### src/rtl/key_word_reg_file.sv
// key_word_reg_file
// ------------------------------------------------------------------
// Word register file for the KeyExpansion datapath. It stores the expanded
// round-key words (44 x 32 bits for AES-128 by default). Each word has a
// valid bit. Writes go to an explicit address or to an auto-incrementing
// fill pointer. Two independent read ports each return registered data
// one cycle after the request.
//
// Optional feature macro: KEY_RF_READ_BYPASS_EN
//   When defined, a read of the address being written in the same cycle
//   returns the incoming write data with valid = 1 (per port, suppressed by
//   clr). When undefined, such a read returns the old word and old valid bit.
//
// Ports
//   clk, rst              clock (rising edge), synchronous active-high reset
//   clr                   soft clear of valid bits and fill pointer (data kept)
//   wr_en, wr_auto        write request; 1 = write at fill pointer, 0 = at wr_addr
//   wr_addr, wr_data      explicit write address, write data
//   rd_en_a, rd_addr_a    port A request and address
//   rd_data_a, rd_valid_a port A registered data and valid
//   rd_en_b, rd_addr_b    port B request and address
//   rd_data_b, rd_valid_b port B registered data and valid
//   wr_ptr                fill pointer (low ADDR_W bits)
//   full                  fill pointer has reached DEPTH
//   wr_err                one-cycle pulse after a rejected write
// ------------------------------------------------------------------
module key_word_reg_file #(
  parameter int ADDR_W = 6,
  parameter int DATA_W = 32,
  parameter int DEPTH  = 44
) (
  input  logic              clk,
  input  logic              rst,
  input  logic              clr,
  input  logic              wr_en,
  input  logic              wr_auto,
  input  logic [ADDR_W-1:0] wr_addr,
  input  logic [DATA_W-1:0] wr_data,
  input  logic              rd_en_a,
  input  logic [ADDR_W-1:0] rd_addr_a,
  output logic [DATA_W-1:0] rd_data_a,
  output logic              rd_valid_a,
  input  logic              rd_en_b,
  input  logic [ADDR_W-1:0] rd_addr_b,
  output logic [DATA_W-1:0] rd_data_b,
  output logic              rd_valid_b,
  output logic [ADDR_W-1:0] wr_ptr,
  output logic              full,
  output logic              wr_err
);

  localparam int NWORDS = 2 ** ADDR_W;
  // One extra bit so the pointer can hold DEPTH even when DEPTH == 2^ADDR_W.
  localparam logic [ADDR_W:0] DEPTH_P = (ADDR_W + 1)'(DEPTH);

  logic [DATA_W-1:0] mem_q [DEPTH];
  logic [DEPTH-1:0]  valid_q;
  logic [ADDR_W:0]   ptr_q, ptr_d;
  logic              wr_err_q, wr_err_d;

  logic [ADDR_W:0]   eff_addr;
  logic [NWORDS-1:0] wr_sel;
  logic              wr_hit, wr_accept;

  // Full address space views; unimplemented words read as zero / invalid.
  logic [DATA_W-1:0] word_ext [NWORDS];
  logic [NWORDS-1:0] valid_ext;

  logic [DATA_W-1:0] rd_data_a_q, rd_data_a_d, rd_data_b_q, rd_data_b_d;
  logic              rd_valid_a_q, rd_valid_a_d, rd_valid_b_q, rd_valid_b_d;

  // A full pointer equals DEPTH, which matches no implemented word. The
  // decoder therefore rejects auto writes while full by itself.
  assign eff_addr = wr_auto ? ptr_q : {1'b0, wr_addr};

  generate
    for (genvar gi = 0; gi < NWORDS; gi++) begin : g_word
      if (gi < DEPTH) begin : g_impl
        assign wr_sel[gi]    = wr_en && (eff_addr == (ADDR_W + 1)'(gi));
        assign word_ext[gi]  = mem_q[gi];
        assign valid_ext[gi] = valid_q[gi];
      end else begin : g_unimpl
        assign wr_sel[gi]    = 1'b0;
        assign word_ext[gi]  = '0;
        assign valid_ext[gi] = 1'b0;
      end
    end
  endgenerate

  assign wr_hit    = |wr_sel;
  assign wr_accept = wr_hit && !clr;
  // clr drops a same-cycle write silently, so it does not count as a rejection.
  assign wr_err_d  = wr_en && !wr_hit && !clr;

  always_comb begin
    ptr_d = ptr_q;
    if (clr) begin
      ptr_d = '0;
    end else if (wr_accept && wr_auto) begin
      ptr_d = ptr_q + 1'b1;
    end
  end

  always_ff @(posedge clk) begin
    if (rst) begin
      for (int i = 0; i < DEPTH; i++) begin
        mem_q[i]   <= '0;
        valid_q[i] <= 1'b0;
      end
      ptr_q    <= '0;
      wr_err_q <= 1'b0;
    end else begin
      for (int i = 0; i < DEPTH; i++) begin
        if (clr) begin
          valid_q[i] <= 1'b0;
        end else if (wr_sel[i]) begin
          mem_q[i]   <= wr_data;
          valid_q[i] <= 1'b1;
        end
      end
      ptr_q    <= ptr_d;
      wr_err_q <= wr_err_d;
    end
  end

  // Port A next state: data holds when idle, valid only follows a request.
  always_comb begin
    rd_data_a_d  = rd_data_a_q;
    rd_valid_a_d = 1'b0;
    if (rd_en_a) begin
      rd_data_a_d  = word_ext[rd_addr_a];
      rd_valid_a_d = valid_ext[rd_addr_a];
`ifdef KEY_RF_READ_BYPASS_EN
      if (wr_accept && (eff_addr == {1'b0, rd_addr_a})) begin
        rd_data_a_d  = wr_data;
        rd_valid_a_d = 1'b1;
      end
`endif
    end
  end

  always_comb begin
    rd_data_b_d  = rd_data_b_q;
    rd_valid_b_d = 1'b0;
    if (rd_en_b) begin
      rd_data_b_d  = word_ext[rd_addr_b];
      rd_valid_b_d = valid_ext[rd_addr_b];
`ifdef KEY_RF_READ_BYPASS_EN
      if (wr_accept && (eff_addr == {1'b0, rd_addr_b})) begin
        rd_data_b_d  = wr_data;
        rd_valid_b_d = 1'b1;
      end
`endif
    end
  end

  always_ff @(posedge clk) begin
    if (rst) begin
      rd_data_a_q  <= '0;
      rd_valid_a_q <= 1'b0;
      rd_data_b_q  <= '0;
      rd_valid_b_q <= 1'b0;
    end else begin
      rd_data_a_q  <= rd_data_a_d;
      rd_valid_a_q <= rd_valid_a_d;
      rd_data_b_q  <= rd_data_b_d;
      rd_valid_b_q <= rd_valid_b_d;
    end
  end

  assign rd_data_a  = rd_data_a_q;
  assign rd_valid_a = rd_valid_a_q;
  assign rd_data_b  = rd_data_b_q;
  assign rd_valid_b = rd_valid_b_q;
  assign wr_ptr     = ptr_q[ADDR_W-1:0];
  assign full       = (ptr_q == DEPTH_P);
  assign wr_err     = wr_err_q;

endmodule

### config.mk
export PLATFORM = asap7
export DESIGN_NAME = key_word_reg_file
export DESIGN_NICKNAME = d
export VERILOG_FILES = /design/src/rtl/key_word_reg_file.sv
export SDC_FILE = /design/constraint.sdc
export NUM_CORES = 2
export LEC_CHECK = 0
export BUFFER_PORTS_ARGS = -buffer_cell BUFx2_ASAP7_75t_R
export CORE_ASPECT_RATIO = 1.2
export CORE_MARGIN = 0.5
export CORE_UTILIZATION = 64
export CORNER = WC
export CTS_CLUSTER_DIAMETER = 8
export DETAILED_ROUTE_END_ITERATION = 8
export PLACE_DENSITY = 0.87
export SETUP_SLACK_MARGIN = 50.0
export SYNTH_ARGS = -nofsm -noshare
export SYNTH_HDL_FRONTEND = slang
export SYNTH_SLANG_ARGS = --single-unit
export TNS_END_PERCENT = 30
### constraint.sdc
# times in ps, capacitances in fF
create_clock -name clk -period 680 [get_ports clk]
set_input_delay 34 -clock clk [delete_from_list [all_inputs] [get_ports clk]]
set_output_delay 34 -clock clk [all_outputs]
set_load 2 [all_outputs]
==> flow_summary.ini <==
[global_routing]
grt_max_degree = 131
grt_pass1_vias = 90500
grt_pass1_wl_mm = 53.1
overflow = 0
grt_use_total = 0.197

[clock_tree]
htree_num_levels = 3
clockRootBuffer = BUFx16f
clk_latency_ps = 143
cts_max_path_buffers = 3
clk_pin_slew_ps = 22
post_cts_resized = 0
cts-buffers-inserted = 88
numClockSinks = 1526
cts_tree = built

[synth]
seq_area_frac_synth = 0.335
synth_nets = 11100
synth-seq-cells = 1526
synth_area_um2 = 1330
yosysUniqueCellTypes = 37
synth_warnings = 2
avgSynthCellArea_um2 = 0.120
synth_cells = 11000

[route]
first_pass_iters = 9
vias = 103000
first_iter_violations = 3503
vias_per_cell = 9.64
wl_per_cell_um = 3.46
drcViolationCount = 0
drtAntennaViolNets = 0
wl_mm = 37.1

[worst_hold_path]
worstHoldStart = wr_data[15]
hp-class = input port to flop

[critical_path]
crit_start = ptr_q[4]
crit_type = flop to flop
required_ps = 802
end_kind = flop
critPathMaxFanout = 31
arrival_ps = 724
r2r-start = ptr_q[4]
cp-start-kind = flop

[sta]
fin_crit_ps = 602
fin_setup_tns_ps = 0
maxSlewViolCount = 33
finalSetupViolCount = 0
holdWs_ps = 15.9
relSlewSlack = -0.0254
rsz0062_at_grt = no
skew_ps = 20.8
hold_viol_final = 0
fmax_mhz = 1660
worst_pin_slew_ps = 328
min_period_over_period = 0.885

[floorplan]
die_y_um = 50.9
start_util = 0.644
coreArea_um2 = 2060
die_w_um = 42.6
die-area_um2 = 2170
io_pins = 131
row_count = 184

[final_layout]
nFillCells = 9226
drive_gt1_frac = 0.256
final_cells = 10700
final_cell_mix = DFFHQNx1, NAND2x1, AO21x1
nNetsFinal = 10200
final_common_cell = DFFHQNx1
antenna_cells = 0
final_util = 0.643
syn2layout_area_growth_pct = -0.0722

[power_and_ir_drop]
p_sw_frac = 0.250
pwr-share-seq = 0.455
p_sw_mw = 1.17
powerDensity_nw_per_um2 = 3530
pwr-share-clk = 0.433
vdd_drop_max_v = 0.00254
p_leak_nw = 18300
p_int_mw = 3.49
pwr-share-comb = 0.112
power_mw = 4.68

[placed_design]
port_buffers = 130
placed_cells = 10500
post-dp-hpwl_mm = 24.1
place_congestion = 0.635

[job]
drv_cap = 0

[outcome]
outcome = complete, but fails checks
violations = max-slew violations
[cell type report]
cell class	instances	area (um2)	area share
Multi-Input combinational cell	6921	712	0.537
Sequential cell	1526	445	0.335
Timing Repair Buffer	636	58.3	0.0439
Clock buffer	118	44.8	0.0337
Inverter	1010	44.5	0.0335
Tap cell	461	13.4	0.0101
Clock inverter	40	8.35	0.00630
[critical path, stage by stage (launching register included)]
cell	delay, ps
DFFHQNx1	105
INVx1	46
AO32x1	78
AND2x2	61
AND2x2	70
BUFx6f	70
NOR3x1	57
AO21x1	43
[kinds of logic after synthesis]
kind of cell    after synthesis  synth area share
flops                      1526             0.335
xor+xnor                      2          0.000242
buf+inv                    2583             0.128
compound gates             3855             0.305
simple gates               3064             0.232
[sequential cells by signal (all words and copies together), names as in the netlist]
register    count
mem_q        1408
rd_data_a      32
wr_err          1
valid_q        44
rd_valid_b      1
rd_data_b      32
rd_valid_a      1
ptr_q           7
[per-stage QoR]
stage	instance area, um2	setup slack (ps)
finish	1330	78.2
global route	1330	83.1
CTS	1330	104
detailed placement	1270	102
global placement	1270	108
floorplan	1330	194
[what timing repair did]
item | 4_1_cts | 5_1_grt
setup buffers | 0 | 0
hold endpoints to repair | 555 | 0
hold buffers | 72 | 0
[cells in the mapped netlist, drive strengths merged]
master | count | area [um2]
OR2 | 5 | 0.437
OA22 | 1 | 0.146
OAI21 | 426 | 49.7
AND2 | 46 | 4.26
AND4 | 71 | 7.25
OR4 | 198 | 20.2
OR3 | 406 | 35.5
DFFHQN | 1526 | 445
OR5 | 65 | 7.58
AO32 | 160 | 18.7
XNOR2 | 2 | 0.321
AND5 | 2 | 0.233
AND3 | 27 | 2.36
OA21 | 383 | 39.1
OA211 | 1359 | 159
NAND2 | 1444 | 127
AO222 | 1 | 0.175
BUF | 1573 | 126
AO21 | 1436 | 126
INV | 1010 | 44.4
AOI21 | 12 | 1.40
AO33 | 6 | 0.875
AO221 | 70 | 10.2
NOR3 | 450 | 72.2
AO31 | 1 | 0.233
NOR2 | 350 | 30.7
[power by group through the flow]
stage	clock network (mW)	logic [mW]	registers [mW]
2_1_floorplan	0	0.423	2.20
3_3_place_gp	0	0.493	2.20
3_5_place_dp	0	0.499	2.20
4_1_cts	2.00	0.508	2.13
5_1_grt	2.07	0.533	2.13
6_report	2.03	0.525	2.13
[per-layer routing]
layer	track usage	vias up	wire length [um]
M1	-	36200	-
M2	0.412	54500	9470
M3	0.406	11000	18000
M4	0.0686	1466	7220
M5	0.0710	89	2140
M6	0.000726	14	96
M7	0.00683	-	154
[worst paths after layout]
| check | slack (ps) | endpoint | depth (start not counted) |
|---|---|---|---|
| min | 16 | mem_q[0][15] | 3 |
| max reg2reg | 78 | mem_q[1][334] | 7 |
| max | 78 | mem_q[1][334] | 7 |
| min reg2reg | 78 | valid_q[25] | 1 |
(Power assumes the default switching activity.)
